`config.mk`:
```
export PLATFORM = asap7
export DESIGN_NAME = mux8to1_rr
export DESIGN_NICKNAME = d
export VERILOG_FILES = /design/src/rtl/mux8to1_rr.sv
export SDC_FILE = /design/constraint.sdc
export NUM_CORES = 1
export LEC_CHECK = 0
export BUFFER_PORTS_ARGS = -buffer_cell BUFx2_ASAP7_75t_R
export CAP_MARGIN = 5
export CORE_MARGIN = 1
export CORE_UTILIZATION = 50
export CORNER = WC
export DETAILED_ROUTE_END_ITERATION = 7
export PLACE_DENSITY = 0.76
export REMOVE_ABC_BUFFERS = 1
export SLEW_MARGIN = 15
export SYNTH_ARGS = -nofsm -noshare
export SYNTH_HDL_FRONTEND = slang
export SYNTH_SLANG_ARGS = --single-unit
```
`constraint.sdc`:
```
# times in ps, capacitances in fF
create_clock -name clk -period 680 [get_ports clk]
set_input_delay 102 -clock clk [delete_from_list [all_inputs] [get_ports clk]]
set_output_delay 102 -clock clk [all_outputs]
set_load 2 [all_outputs]
```
`src/rtl/mux8to1_rr.sv`:
```
// mux8to1_rr: eight-lane valid/ready merge onto one registered output stream.
// Each output word carries the 3-bit source lane code in sel, which is the
// select code for the downstream demux1to8.
// Optional build macro: MUX8TO1_FIXED_PRIO_EN
//   defined   -> fixed priority grant, lane 0 highest, no rotating pointer
//   undefined -> round-robin grant starting from ptr (default)
module mux8to1_rr #(
  parameter int unsigned WIDTH = 1
) (
  input  logic               clk,
  input  logic               rst,
  input  logic [7:0]         in_valid,
  input  logic [8*WIDTH-1:0] in,
  output logic [7:0]         in_ready,
  output logic               out_valid,
  output logic [WIDTH-1:0]   out,
  output logic [2:0]         sel,
  input  logic               out_ready
);

  typedef enum logic {
    EMPTY = 1'b0,
    FULL  = 1'b1
  } state_e;

  state_e     state;
  logic [2:0] start;
  logic [2:0] grant;
  logic [2:0] idx;
  logic       any_valid;
  logic       load;

`ifdef MUX8TO1_FIXED_PRIO_EN
  // Fixed priority: the search always begins at lane 0.
  assign start = 3'd0;
`else
  logic [2:0] ptr;

  // Round-robin pointer: advances past the granted lane on every load only.
  always_ff @(posedge clk) begin
    if (rst) begin
      ptr <= 3'd0;
    end else if (load) begin
      ptr <= grant + 3'd1;
    end
  end

  assign start = ptr;
`endif

  // Grant: first valid lane at or after start, wrapping mod 8. Scanning from
  // the farthest offset down lets the nearest valid lane win last.
  always_comb begin
    grant = start;
    idx   = 3'd0;
    for (int k = 7; k >= 0; k--) begin
      idx = start + 3'(k);
      if (in_valid[idx]) begin
        grant = idx;
      end
    end
  end

  assign any_valid = |in_valid;
  // A word is taken when the output register is free or being drained this cycle.
  assign load      = ~rst & any_valid & ((state == EMPTY) | out_ready);
  assign in_ready  = load ? (8'b1 << grant) : 8'h00;
  assign out_valid = (state == FULL);

  // Output register state machine; out/sel hold their last values when emptying.
  always_ff @(posedge clk) begin
    if (rst) begin
      state <= EMPTY;
      out   <= '0;
      sel   <= 3'd0;
    end else begin
      case (state)
        EMPTY: begin
          if (load) begin
            state <= FULL;
            out   <= in[32'(grant) * WIDTH +: WIDTH];
            sel   <= grant;
          end
        end
        FULL: begin
          if (load) begin
            state <= FULL;
            out   <= in[32'(grant) * WIDTH +: WIDTH];
            sel   <= grant;
          end else if (out_ready) begin
            state <= EMPTY;
          end
        end
        default: state <= EMPTY;
      endcase
    end
  end

endmodule

```
==> impl_metrics.prom, run 1 <==
# TYPE chip_impl_metric gauge
chip_impl_info{name="cts_tree",value="done"} 1
chip_impl_metric{name="leakage",unit="uW"} 0.360
chip_impl_metric{name="postPlaceCellArea",unit="um^2"} 27.4
chip_impl_metric{name="number_of_routed_nets_with_antenna_violations",unit=""} 0
chip_impl_info{name="unrepaired_setup_endpoints_after_global_routing",value="true"} 1
chip_impl_metric{name="synth_cell_types",unit=""} 34
chip_impl_metric{name="numCtsBuffers",unit=""} 3
chip_impl_metric{name="post_synthesis_sequential_element_count",unit=""} 8
chip_impl_metric{name="period_minus_slack",unit="ps"} 729
chip_impl_metric{name="detail_route.wirelength",unit="um"} 484
chip_impl_metric{name="ys_async_rst_share",unit="%"} 0
chip_impl_metric{name="top_level_ports",unit=""} 32
chip_impl_metric{name="relSlewSlack",unit="%"} 72.2
chip_impl_metric{name="syn_area",unit="um^2"} 23.6
chip_impl_metric{name="grt_overflow_total",unit=""} 0
chip_impl_info{name="critPathKind",value="reg -> out"} 1
chip_impl_metric{name="finalMaxSlewViolations",unit=""} 0
chip_impl_metric{name="ys_seq_area_share",unit="%"} 9.89
chip_impl_info{name="run_status",value="finished with violations"} 1
chip_impl_metric{name="final_weighted_congestion_in_routability_driven_placement",unit=""} 0.531
chip_impl_metric{name="clk_latency",unit="ps"} 56
chip_impl_metric{name="buffer_depth_of_the_longest_clock_path",unit=""} 2
chip_impl_info{name="netlist.top_cell.by_area",value="OA211x2_ASAP7_75t_R"} 1
chip_impl_info{name="synthTopCellsByArea",value="OA211x2_ASAP7_75t_R 11%, DFFHQNx1_ASAP7_75t_R 9.9%, NAND2x1_ASAP7_75t_R 8.2%, OR3x1_ASAP7_75t_R 7.4%, AND2x2_ASAP7_75t_R 7.1%"} 1
chip_impl_metric{name="cts_hold_buf",unit=""} 0
chip_impl_metric{name="synth_warnings",unit=""} 1
chip_impl_metric{name="synthToLayoutAreaGrowth",unit="%"} 23.0
chip_impl_metric{name="portBuffers",unit=""} 31
chip_impl_metric{name="pre_cts_ws",unit="ps"} -0.754
chip_impl_metric{name="core_area",unit="um^2"} 45.9
chip_impl_metric{name="largest_net_degree_at_the_start_of_global_routing",unit=""} 16
chip_impl_metric{name="vias_in_the_first_global_route",unit=""} 1905
chip_impl_metric{name="post_drt_via_cell_ratio",unit=""} 6.61
chip_impl_metric{name="drc",unit=""} 0
chip_impl_metric{name="critical_path_arrival",unit="ps"} 627
chip_impl_metric{name="max_slew.worst_pin.slew",unit="ps"} 88.9
chip_impl_metric{name="dr.first_iter.drc_count",unit=""} 34
chip_impl_metric{name="placed_instances",unit=""} 307
chip_impl_metric{name="grt_use_total",unit="%"} 7.72
chip_impl_metric{name="maximum_level_of_the_cts_h_tree",unit=""} 1
chip_impl_metric{name="antenna_cells",unit=""} 0
chip_impl_metric{name="detail_route.first_pass.iterations",unit=""} 4
chip_impl_metric{name="global_route_wire_length_before_repair",unit="um"} 809
chip_impl_metric{name="place_hpwl",unit="um"} 388
chip_impl_metric{name="worst-path-max-fanout",unit=""} 6
chip_impl_metric{name="maxCapViolations",unit=""} 0
chip_impl_metric{name="cts_sinks",unit=""} 8
chip_impl_metric{name="regArea",unit="um^2"} 2.35
chip_impl_metric{name="finish.instance_area",unit="um^2"} 29.0
chip_impl_info{name="dominantRegCellSynth",value="DFFHQNx1_ASAP7_75t_R"} 1
chip_impl_metric{name="floorplan.initialDensity",unit="%"} 51.3
chip_impl_metric{name="detail_route.wl_per_cell",unit="um"} 1.52
chip_impl_metric{name="route.vias.total",unit=""} 2107
chip_impl_metric{name="design.final.nets",unit=""} 289
chip_impl_metric{name="fmax",unit="MHz"} 1370
chip_impl_metric{name="synth-compound-area-share",unit="%"} 33.6
chip_impl_metric{name="wirelength_m2",unit="um"} 183
chip_impl_metric{name="yosys.area_share.simple",unit="%"} 37.8
chip_impl_info{name="hp-class",value="in -> reg"} 1
chip_impl_metric{name="fin_worst_skew",unit="ps"} 3.30
chip_impl_metric{name="crit_required",unit="ps"} 578
chip_impl_metric{name="synthesis.area_per_instance",unit="um^2"} 0.108
chip_impl_info{name="synth_comb_area_leader",value="simple AND/OR/NAND/NOR gates"} 1
chip_impl_metric{name="dieHeight",unit="um"} 8.87
chip_impl_metric{name="die_w",unit="um"} 8.87
chip_impl_metric{name="drive_gt1_share",unit="%"} 50.2
chip_impl_metric{name="multi_input_area",unit="um^2"} 18.6
chip_impl_metric{name="syn-instance-count",unit=""} 219
chip_impl_metric{name="power-per-cell-area",unit="nW/um^2"} 9440
chip_impl_metric{name="post-route-worst-setup-slack",unit="ps"} -48.6
chip_impl_metric{name="timing.final.crit_share",unit="%"} 107
chip_impl_metric{name="rows",unit=""} 25
chip_impl_metric{name="m3WireLength",unit="um"} 245
chip_impl_info{name="failed_checks",value="setup timing"} 1
chip_impl_metric{name="power_after_layout",unit="uW"} 274
chip_impl_info{name="worstSetupStartpointType",value="flip-flop"} 1
chip_impl_metric{name="wl_m4",unit="um"} 44
chip_impl_metric{name="report.final.hold_viol_count",unit=""} 0
chip_impl_metric{name="cts_clock_pin_slew_for_the_worst_setup_and_hold_paths",unit="ps"} 26
chip_impl_metric{name="setup_viol_count_final",unit=""} 8
chip_impl_info{name="cts_root_buffer",value="BUFx2_ASAP7_75t_R"} 1
chip_impl_metric{name="max-vdd-ir-drop",unit="mV"} 2.23
chip_impl_metric{name="fillCellCount",unit=""} 281
chip_impl_metric{name="design.die.area",unit="um^2"} 78.6
chip_impl_metric{name="non_filler_instance_count_after_layout",unit=""} 319
chip_impl_metric{name="post_synth_fa_ha_maj_area_fraction",unit="%"} 0
chip_impl_info{name="critical_path.endpoint_type",value="primary output"} 1
chip_impl_metric{name="post_synth_xor_area_fraction",unit="%"} 6.86
chip_impl_metric{name="synth_largest_type_area_fraction",unit="%"} 10.9
chip_impl_metric{name="tns",unit="ps"} -343
cells in the mapped netlist (all sizes together) (4+ instances only):
library cell,n
AO21,12
OA211,22
OR2,5
NAND2,22
AND2,20
OA21,8
INV,25
AND4,4
OR3,20
AOI21,6
XNOR2,9
NOR2,9
OR4,6
AND3,5
DFFHQN,8
OAI21,7
BUF,14
kinds of logic (layout without fill, tap and decap cells):
family,count (synthesis),after routing
flops,8,8
xor+xnor,10,10
compound gates,66,66
simple gates,96,96
buf+inv,39,89
path summary, 6_finish.rpt:
check	startpoint	endpoint	slack (ps)	cells after the start
worst max-delay path	ptr[1]	in_ready[3]	-49	11
worst min-delay path	out_ready	out_valid	90	3
worst max register to register	ptr[1]	out	33	12
worst min register to register	sel[1]	sel[1]	97	2
cells in the final DEF, fill, tap and decap left out, types with 4 or more instances in the layout:
| master | synthesis | layout |
|---|---|---|
| AND2x2_ASAP7_75t_R | 19 | 18 |
| AND3x1_ASAP7_75t_R | 5 | 5 |
| AND4x1_ASAP7_75t_R | 4 | 4 |
| AO21x1_ASAP7_75t_R | 12 | 12 |
| AOI21x1_ASAP7_75t_R | 6 | 6 |
| BUFx2_ASAP7_75t_R | 7 | 48 |
| BUFx3_ASAP7_75t_R | 2 | 6 |
| BUFx6f_ASAP7_75t_R | 3 | 10 |
| DFFHQNx1_ASAP7_75t_R | 8 | 7 |
| INVx1_ASAP7_75t_R | 24 | 24 |
| NAND2x1_ASAP7_75t_R | 22 | 21 |
| NOR2x1_ASAP7_75t_R | 9 | 9 |
| OA211x2_ASAP7_75t_R | 22 | 22 |
| OA21x2_ASAP7_75t_R | 8 | 8 |
| OAI21x1_ASAP7_75t_R | 7 | 7 |
| OR2x2_ASAP7_75t_R | 5 | 5 |
| OR3x1_ASAP7_75t_R | 20 | 20 |
| OR4x1_ASAP7_75t_R | 6 | 6 |
| XNOR2x2_ASAP7_75t_R | 8 | 8 |
worst max-delay path: stages, from the launching register on:
cell	delay, ps
DFFHQNx2_ASAP7_75t_R	110
BUFx6f_ASAP7_75t_R	44
NAND2x1_ASAP7_75t_R	16
OA211x2_ASAP7_75t_R	56
OR3x1_ASAP7_75t_R	61
AND4x1_ASAP7_75t_R	35
OA211x2_ASAP7_75t_R	56
OAI21x1_ASAP7_75t_R	31
XNOR2x2_ASAP7_75t_R	65
AND2x2_ASAP7_75t_R	34
AND2x2_ASAP7_75t_R	31
BUFx6f_ASAP7_75t_R	27
repair_timing:
action                     CTS  global route
setup endpoints to repair    8             8
resized for setup           23             0
setup buffers                6             1
gates cloned                 1             0
pin swaps                   14            10
per-layer routing:
layer / track usage, % / part of all wire, % / vias up
M2: 17.0 / 38 / 1100
M5: 1.38 / 2.1 / 2
M3: 16.4 / 51 / 116
M4: 2.27 / 9.1 / 15
M1: - / - / 874
M6: 0 / 0 / 0
M7: 0 / 0 / -
layout make-up:
cell class,count,share of cell area (%)
multi-input combinational,172,64.1
timing repair buffer,60,17.9
sequential,8,8.09
tap,50,5.03
inverter,25,3.92
clock buffer,4,1.01
flip-flops by register name, indices dropped and copies added, names as in the netlist:
name	flops
out	1
out_valid	1
ptr	3
sel	3
stage by stage:
step	utilization, %	hold slack (ps)
6_report	63.1	89.6
5_1_grt	63.1	88.5
4_1_cts	63.0	90.3
3_5_place_dp	59.6	95.5
3_3_place_gp	59.6	94.9
2_1_floorplan	-	90.8
power by group:
part	internal [uW]	switching (uW)	total, uW	leakage (uW)
Clock	4.62	4.10	8.72	0.00377
Sequential	18.5	2.72	21.2	0.0235
Combinational	128	115	244	0.332
Total	151	122	274	0.360
(Power assumes the default switching activity.)
==> run 2: changes to the inputs <==
Settings changed: ABC_AREA set to 1, PLACE_DENSITY 0.76 to 0.73.
Clock period 680 ps to 730 ps, I/O delays scaled along.
==> run 2 against run 1 <==
The flow still finishes with violations (setup timing). Synthesized area increased by 4.0%. Clock skew decreased by 0.30 ps. Non-clock buffer count increased by 15. Register-to-register slack improved by 48 ps. Routed wire length increased by 5.0%. Worst hold slack got worse by 11 ps. Final area increased by 11%. Critical path depth increased by 6. First-iteration DRC count decreased by 26%. Utilization increased by 5.3 points.
==> impl_metrics.prom, run 2 <==
# TYPE chip_impl_metric gauge
chip_impl_metric{name="drc",unit=""} 0
chip_impl_metric{name="fmax",unit="MHz"} 1320
chip_impl_metric{name="rows",unit=""} 25
chip_impl_metric{name="largest_net_degree_at_the_start_of_global_routing",unit=""} 10
chip_impl_metric{name="post-route-worst-setup-slack",unit="ps"} -25.0
chip_impl_metric{name="fillCellCount",unit=""} 253
chip_impl_metric{name="period_minus_slack",unit="ps"} 755
chip_impl_info{name="failed_checks",value="setup timing"} 1
chip_impl_info{name="hold_path.startpoint",value="rst"} 1
chip_impl_metric{name="buffer_depth_of_the_longest_clock_path",unit=""} 2
chip_impl_metric{name="die_w",unit="um"} 9.00
chip_impl_info{name="dominantRegCellSynth",value="DFFHQNx1_ASAP7_75t_R"} 1
chip_impl_metric{name="dr.first_iter.drc_count",unit=""} 25
chip_impl_info{name="critPathKind",value="reg -> out"} 1
chip_impl_metric{name="maximum_level_of_the_cts_h_tree",unit=""} 1
chip_impl_metric{name="global_route_wire_length_before_repair",unit="um"} 850
chip_impl_info{name="cts_tree",value="done"} 1
chip_impl_metric{name="cts_sinks",unit=""} 8
chip_impl_metric{name="synth_largest_type_area_fraction",unit="%"} 13.8
chip_impl_info{name="critical_path.endpoint_type",value="primary output"} 1
chip_impl_info{name="worstReg2RegEnd",value="out"} 1
chip_impl_metric{name="design.final.nets",unit=""} 331
chip_impl_metric{name="grt_overflow_total",unit=""} 0
chip_impl_metric{name="synth_cell_types",unit=""} 29
chip_impl_metric{name="worst_hold_path.num_cells",unit=""} 2
chip_impl_metric{name="vias_in_the_first_global_route",unit=""} 2016
chip_impl_metric{name="drive_gt1_share",unit="%"} 41.6
chip_impl_metric{name="ys_async_rst_share",unit="%"} 0
chip_impl_info{name="synthTopCellsByArea",value="AOI21x1_ASAP7_75t_R 14%, NOR2x1_ASAP7_75t_R 14%, OAI21x1_ASAP7_75t_R 13%, NAND2x1_ASAP7_75t_R 12%, DFFHQNx1_ASAP7_75t_R 9.5%"} 1
chip_impl_metric{name="setup_viol_count_final",unit=""} 8
chip_impl_metric{name="syn_area",unit="um^2"} 24.5
chip_impl_metric{name="maxCapViolations",unit=""} 0
chip_impl_info{name="run_status",value="finished with violations"} 1
chip_impl_info{name="synth.cells.most_frequent",value="38 x NOR2x1_ASAP7_75t_R, 33 x NAND2x1_ASAP7_75t_R, 30 x INVx1_ASAP7_75t_R, 29 x AOI21x1_ASAP7_75t_R, 28 x OAI21x1_ASAP7_75t_R"} 1
chip_impl_metric{name="post_drt_via_cell_ratio",unit=""} 5.91
chip_impl_metric{name="cts_clock_pin_slew_for_the_worst_setup_and_hold_paths",unit="ps"} 25
chip_impl_info{name="rr_startpoint",value="ptr[0]"} 1
chip_impl_metric{name="fin_worst_skew",unit="ps"} 3.00
chip_impl_metric{name="core_area",unit="um^2"} 47.0
chip_impl_info{name="worstSetupStartpointType",value="flip-flop"} 1
chip_impl_metric{name="finalMaxSlewViolations",unit=""} 0
chip_impl_metric{name="portBuffers",unit=""} 31
chip_impl_metric{name="syn-instance-count",unit=""} 238
chip_impl_metric{name="grt_use_total",unit="%"} 8.17
chip_impl_metric{name="relSlewSlack",unit="%"} 63.9
chip_impl_info{name="layout_top_registers",value="ptr (3), sel (3)"} 1
chip_impl_metric{name="detail_route.wl_per_cell",unit="um"} 1.41
chip_impl_info{name="mostFrequentLayoutCell",value="BUFx2_ASAP7_75t_R"} 1
chip_impl_metric{name="numCtsBuffers",unit=""} 3
chip_impl_metric{name="clk_latency",unit="ps"} 55
chip_impl_info{name="critical_path.most_common_cell",value="NAND2x2_ASAP7_75t_R"} 1
chip_impl_metric{name="number_of_routed_nets_with_antenna_violations",unit=""} 0
chip_impl_metric{name="crit_required",unit="ps"} 621
chip_impl_metric{name="place_hpwl",unit="um"} 412
chip_impl_info{name="worst_hold_path.endpoint",value="out"} 1
chip_impl_metric{name="dieHeight",unit="um"} 9.00
chip_impl_metric{name="floorplan.initialDensity",unit="%"} 52.2
chip_impl_metric{name="reg2reg_setup_slack",unit="ps"} 81
chip_impl_info{name="path_cells",value="BUFx6f -> XOR2x2 -> OAI21x1 -> INVx2 -> OA21x2 -> NOR2x2 -> INVx4 -> AOI21x1 -> OAI21x1 -> NAND3x2 -> NAND2x2 -> INVx5 -> NAND2x2 -> INVx3 -> NAND2x2 -> INVx2 -> BUFx6f"} 1
chip_impl_metric{name="cts_hold_buf",unit=""} 0
chip_impl_metric{name="top_level_ports",unit=""} 32
chip_impl_metric{name="detail_route.first_pass.iterations",unit=""} 2
chip_impl_metric{name="route.vias.total",unit=""} 2126
chip_impl_metric{name="detail_route.wirelength",unit="um"} 508
chip_impl_metric{name="timing.critical_path.slowest_cell_delay",unit="ps"} 101
chip_impl_info{name="unrepaired_setup_endpoints_after_global_routing",value="true"} 1
chip_impl_info{name="synth.most_common_cell",value="NOR2x1_ASAP7_75t_R"} 1
chip_impl_metric{name="critical_path_arrival",unit="ps"} 645
chip_impl_info{name="cts_root_buffer",value="BUFx2_ASAP7_75t_R"} 1
chip_impl_info{name="netlist.top_cell.by_area",value="AOI21x1_ASAP7_75t_R"} 1
chip_impl_metric{name="timing.final.crit_share",unit="%"} 103
chip_impl_info{name="cpMaxStageDelayCell",value="DFFHQNx1_ASAP7_75t_R"} 1
chip_impl_metric{name="worst-path-max-fanout",unit=""} 7
chip_impl_metric{name="max_slew.worst_pin.slew",unit="ps"} 115
chip_impl_info{name="hp-class",value="in -> reg"} 1
chip_impl_metric{name="final_weighted_congestion_in_routability_driven_placement",unit=""} 0.559
chip_impl_metric{name="worst_reg2reg_path_length_in_cells",unit=""} 17
chip_impl_metric{name="regArea",unit="um^2"} 2.33
chip_impl_metric{name="post_synthesis_sequential_element_count",unit=""} 8
chip_impl_metric{name="design.die.area",unit="um^2"} 81.1
chip_impl_metric{name="report.final.hold_viol_count",unit=""} 0
chip_impl_metric{name="synthToLayoutAreaGrowth",unit="%"} 31.2
chip_impl_metric{name="multi_input_area",unit="um^2"} 19.6
chip_impl_metric{name="synth_warnings",unit=""} 1
chip_impl_metric{name="ys_seq_area_share",unit="%"} 9.51
chip_impl_metric{name="antenna_cells",unit=""} 0
chip_impl_metric{name="tns",unit="ps"} -112
chip_impl_info{name="final_cell_mix",value="56 x BUFx2_ASAP7_75t_R, 38 x NOR2x1_ASAP7_75t_R, 30 x NAND2x1_ASAP7_75t_R, 29 x AOI21x1_ASAP7_75t_R"} 1
chip_impl_metric{name="synthesis.area_per_instance",unit="um^2"} 0.103
run 2: critical path: cells and delay by family (launching register included):
family,cells,cell delay (ps)
buffers and inverters,7,162
AOI/OAI and AO/OA,4,126
and+or+nand+nor,5,125
DFF,1,101
xor gates and xnor gates,1,70
run 2: layout make-up:
type	instances	share of cell area, %
clock buffers	3	0.680
inverters	42	6.89
multi-input cells	182	61.0
flip-flops and latches	8	7.25
well taps	50	4.53
repair buffers	75	19.6
run 2: cells by family after synthesis:
logic type      count (synthesis)  share of synthesized area (%)
flops                           8                           9.51
buf+inv                        49                           12.3
xor+xnor                        5                           3.27
simple gates                   94                           37.5
compound gates                 82                           37.4
run 2: routing by layer:
metal / wire [um] / GRT usage [%] / part of all wire (%)
M7: 0 / 0 / 0
M6: 0 / 0 / 0
M4: 53 / 1.77 / 10
M5: 15 / 2.24 / 3.0
M3: 251 / 16.7 / 49
M2: 188 / 18.6 / 37
run 2: worst max path at each step:
stage / from / to / slack (ps) / cells past startpoint
6_report: ptr[0] / in_ready[3] / -25 / 17
3_3_place_gp: ptr[0] / in_ready[6] / 13 / 15
5_1_grt: ptr[0] / in_ready[3] / -48 / 17
4_1_cts: ptr[0] / in_ready[6] / -23 / 16
2_1_floorplan: ptr[0] / in_ready[3] / -93 / 16
3_5_place_dp: ptr[0] / in_ready[6] / 12 / 15
run 2: stage by stage:
stage / worst slack [ps] / utilization (%) / hold WS, ps / instance area (um^2) / instances
after global routing: -47.9 / 68.4 / 78.0 / 32.2 / 360
final: -25.0 / 68.4 / 78.8 / 32.2 / 360
after CTS: -23.4 / 66.7 / 78.6 / 31.4 / 354
after floorplan: -92.9 / - / 101 / 23.6 / 231
after global placement: 13.3 / 60.2 / 95.7 / 28.3 / 323
after detailed placement: 11.8 / 60.2 / 97.1 / 28.3 / 323
run 2: what timing repair did:
action	CTS	global route
endpoints found under the hold margin	0	0
gates resized for setup	19	9
cloned	2	0
setup endpoints to repair	8	8
setup buffers	26	6
pin swaps	21	17
Power of run 2 is left out: the tool's default activity adds up to more than one toggle a clock period on the data nets, which glitch-free logic cannot reach.
==> run 3: changes to the inputs <==
Settings changed: PLACE_DENSITY 0.73 to 0.72.
==> run 3 against run 2 <==
Clock skew is 1.1 ps higher. Worst hold slack got worse by 2.9 ps. Utilization rose by 2.0 points. Via count is essentially flat. The run still ends with setup timing unresolved. Routed wire length grew 2.6%. Flip-flop and latch count unchanged. Die area unchanged. Critical path depth unchanged. Non-clock buffer count is 13 higher. Final area is 3.0% higher.
==> impl_metrics.prom, run 3 (synthesis gave the netlist of run 2 again) <==
# TYPE chip_impl_metric gauge
chip_impl_info{name="run_status",value="finished with violations"} 1
chip_impl_info{name="failed_checks",value="setup timing"} 1
chip_impl_metric{name="grt_use_total",unit="%"} 8.26
chip_impl_info{name="cts_tree",value="done"} 1
chip_impl_metric{name="regArea",unit="um^2"} 2.33
chip_impl_metric{name="drive_gt1_share",unit="%"} 44.4
chip_impl_metric{name="clk_latency",unit="ps"} 56
chip_impl_metric{name="synthToLayoutAreaGrowth",unit="%"} 35.1
chip_impl_metric{name="place_hpwl",unit="um"} 414
chip_impl_metric{name="crit_required",unit="ps"} 621
chip_impl_info{name="critPathKind",value="reg -> out"} 1
chip_impl_metric{name="largest_net_degree_at_the_start_of_global_routing",unit=""} 11
chip_impl_info{name="mostFrequentLayoutCell",value="BUFx2_ASAP7_75t_R"} 1
chip_impl_metric{name="top_level_ports",unit=""} 32
chip_impl_metric{name="vias_in_the_first_global_route",unit=""} 2064
chip_impl_metric{name="detail_route.wl_per_cell",unit="um"} 1.40
chip_impl_metric{name="finish.instance_area",unit="um^2"} 33.1
chip_impl_metric{name="report.final.hold_viol_count",unit=""} 0
chip_impl_metric{name="detail_route.wirelength",unit="um"} 521
chip_impl_metric{name="final_weighted_congestion_in_routability_driven_placement",unit=""} 0.546
chip_impl_metric{name="route.vias.total",unit=""} 2124
chip_impl_info{name="final_cell_mix",value="65 x BUFx2_ASAP7_75t_R, 36 x NOR2x1_ASAP7_75t_R, 31 x NAND2x1_ASAP7_75t_R, 29 x AOI21x1_ASAP7_75t_R"} 1
chip_impl_metric{name="fin_worst_skew",unit="ps"} 4.07
chip_impl_metric{name="dr.first_iter.drc_count",unit=""} 35
chip_impl_metric{name="period_minus_slack",unit="ps"} 755
chip_impl_metric{name="rows",unit=""} 25
chip_impl_metric{name="postPlaceCellArea",unit="um^2"} 28.5
chip_impl_metric{name="floorplan.initialDensity",unit="%"} 52.2
chip_impl_metric{name="placed_instances",unit=""} 326
chip_impl_metric{name="design.die.area",unit="um^2"} 81.1
chip_impl_metric{name="global_route_wire_length_before_repair",unit="um"} 864
chip_impl_metric{name="cts_sinks",unit=""} 8
chip_impl_metric{name="cts_hold_buf",unit=""} 0
chip_impl_metric{name="relSlewSlack",unit="%"} 65.7
chip_impl_metric{name="number_of_routed_nets_with_antenna_violations",unit=""} 0
chip_impl_metric{name="pre_cts_ws",unit="ps"} 4.79
chip_impl_metric{name="grt_overflow_total",unit=""} 0
chip_impl_info{name="cts_root_buffer",value="BUFx2_ASAP7_75t_R"} 1
chip_impl_metric{name="post-route-worst-setup-slack",unit="ps"} -24.6
chip_impl_info{name="hp-class",value="in -> reg"} 1
chip_impl_info{name="unrepaired_setup_endpoints_after_global_routing",value="true"} 1
chip_impl_metric{name="timing.final.crit_share",unit="%"} 103
chip_impl_metric{name="antenna_cells",unit=""} 0
chip_impl_metric{name="multi_input_area",unit="um^2"} 19.6
chip_impl_metric{name="finalMaxSlewViolations",unit=""} 0
chip_impl_metric{name="maxCapViolations",unit=""} 0
chip_impl_metric{name="max_slew.worst_pin.slew",unit="ps"} 110
chip_impl_metric{name="fmax",unit="MHz"} 1330
chip_impl_metric{name="numCtsBuffers",unit=""} 3
chip_impl_metric{name="core_area",unit="um^2"} 47.0
chip_impl_metric{name="cts_clock_pin_slew_for_the_worst_setup_and_hold_paths",unit="ps"} 26
chip_impl_metric{name="setup_viol_count_final",unit=""} 8
chip_impl_metric{name="post_drt_via_cell_ratio",unit=""} 5.71
chip_impl_metric{name="detail_route.first_pass.iterations",unit=""} 2
chip_impl_metric{name="drc",unit=""} 0
chip_impl_metric{name="dieHeight",unit="um"} 9.00
chip_impl_info{name="critical_path.endpoint_type",value="primary output"} 1
chip_impl_metric{name="worst-path-max-fanout",unit=""} 8
chip_impl_metric{name="maximum_level_of_the_cts_h_tree",unit=""} 1
chip_impl_info{name="layout_top_registers",value="ptr (3), sel (3)"} 1
chip_impl_metric{name="critical_path_arrival",unit="ps"} 645
chip_impl_metric{name="buffer_depth_of_the_longest_clock_path",unit=""} 2
chip_impl_info{name="worstSetupStartpointType",value="flip-flop"} 1
chip_impl_metric{name="non_filler_instance_count_after_layout",unit=""} 372
chip_impl_metric{name="fillCellCount",unit=""} 257
chip_impl_metric{name="design.final.nets",unit=""} 343
chip_impl_metric{name="portBuffers",unit=""} 31
chip_impl_metric{name="die_w",unit="um"} 9.00
run 3: final timing paths:
kind	from	end	slack (ps)	depth (start not counted)
max	ptr[0]	in_ready[3]	-25	17
min	rst	ptr[2]	76	2
max reg2reg	ptr[0]	ptr[1]	59	17
min reg2reg	sel[0]	sel[0]	98	2
run 3: layout make-up:
type | count | share of cell area, %
multi-input combinational | 181 | 59.1
timing repair buffer | 88 | 22.3
sequential | 8 | 7.04
inverter | 42 | 6.56
tap | 50 | 4.40
clock buffer | 3 | 0.660
run 3: critical path, cell delays in order (launching register included):
cell	delay [ps]
DFFHQNx1_ASAP7_75t_R	90
BUFx6f_ASAP7_75t_R	42
XOR2x2_ASAP7_75t_R	81
OAI21x1_ASAP7_75t_R	38
INVx2_ASAP7_75t_R	20
OA21x2_ASAP7_75t_R	41
NOR2x2_ASAP7_75t_R	25
INVx4_ASAP7_75t_R	17
AOI21x1_ASAP7_75t_R	15
OAI21x1_ASAP7_75t_R	35
NAND3x2_ASAP7_75t_R	24
NAND2x2_ASAP7_75t_R	35
INVx5_ASAP7_75t_R	22
NAND2x2_ASAP7_75t_R	23
INVx3_ASAP7_75t_R	19
NAND2x2_ASAP7_75t_R	19
INVx2_ASAP7_75t_R	13
BUFx6f_ASAP7_75t_R	25
run 3: through the flow:
stage | hold slack (ps) | util [%] | TNS, ps
5_1_grt | 74.4 | 70.5 | -332
6_report | 75.9 | 70.5 | -154
3_3_place_gp | 95.4 | 60.6 | 0
2_1_floorplan | 101 | - | -645
3_5_place_dp | 97.0 | 60.6 | 0
4_1_cts | 76.6 | 68.1 | -158
run 3: layer usage:
metal | global-route usage (%) | vias up | wire, um
M7 | 0 | - | 0
M5 | 1.85 | 0 | 12
M2 | 18.8 | 1093 | 196
M1 | - | 928 | -
M3 | 17.5 | 84 | 270
M4 | 1.51 | 19 | 42
M6 | 0 | 0 | 0
run 3: timing repair:
action	CTS	global route
resized for setup	30	6
cloned	1	0
setup buffers	29	13
endpoints found under the setup margin	8	8
pin swaps	33	26
Power of run 3 is left out for the same reason.
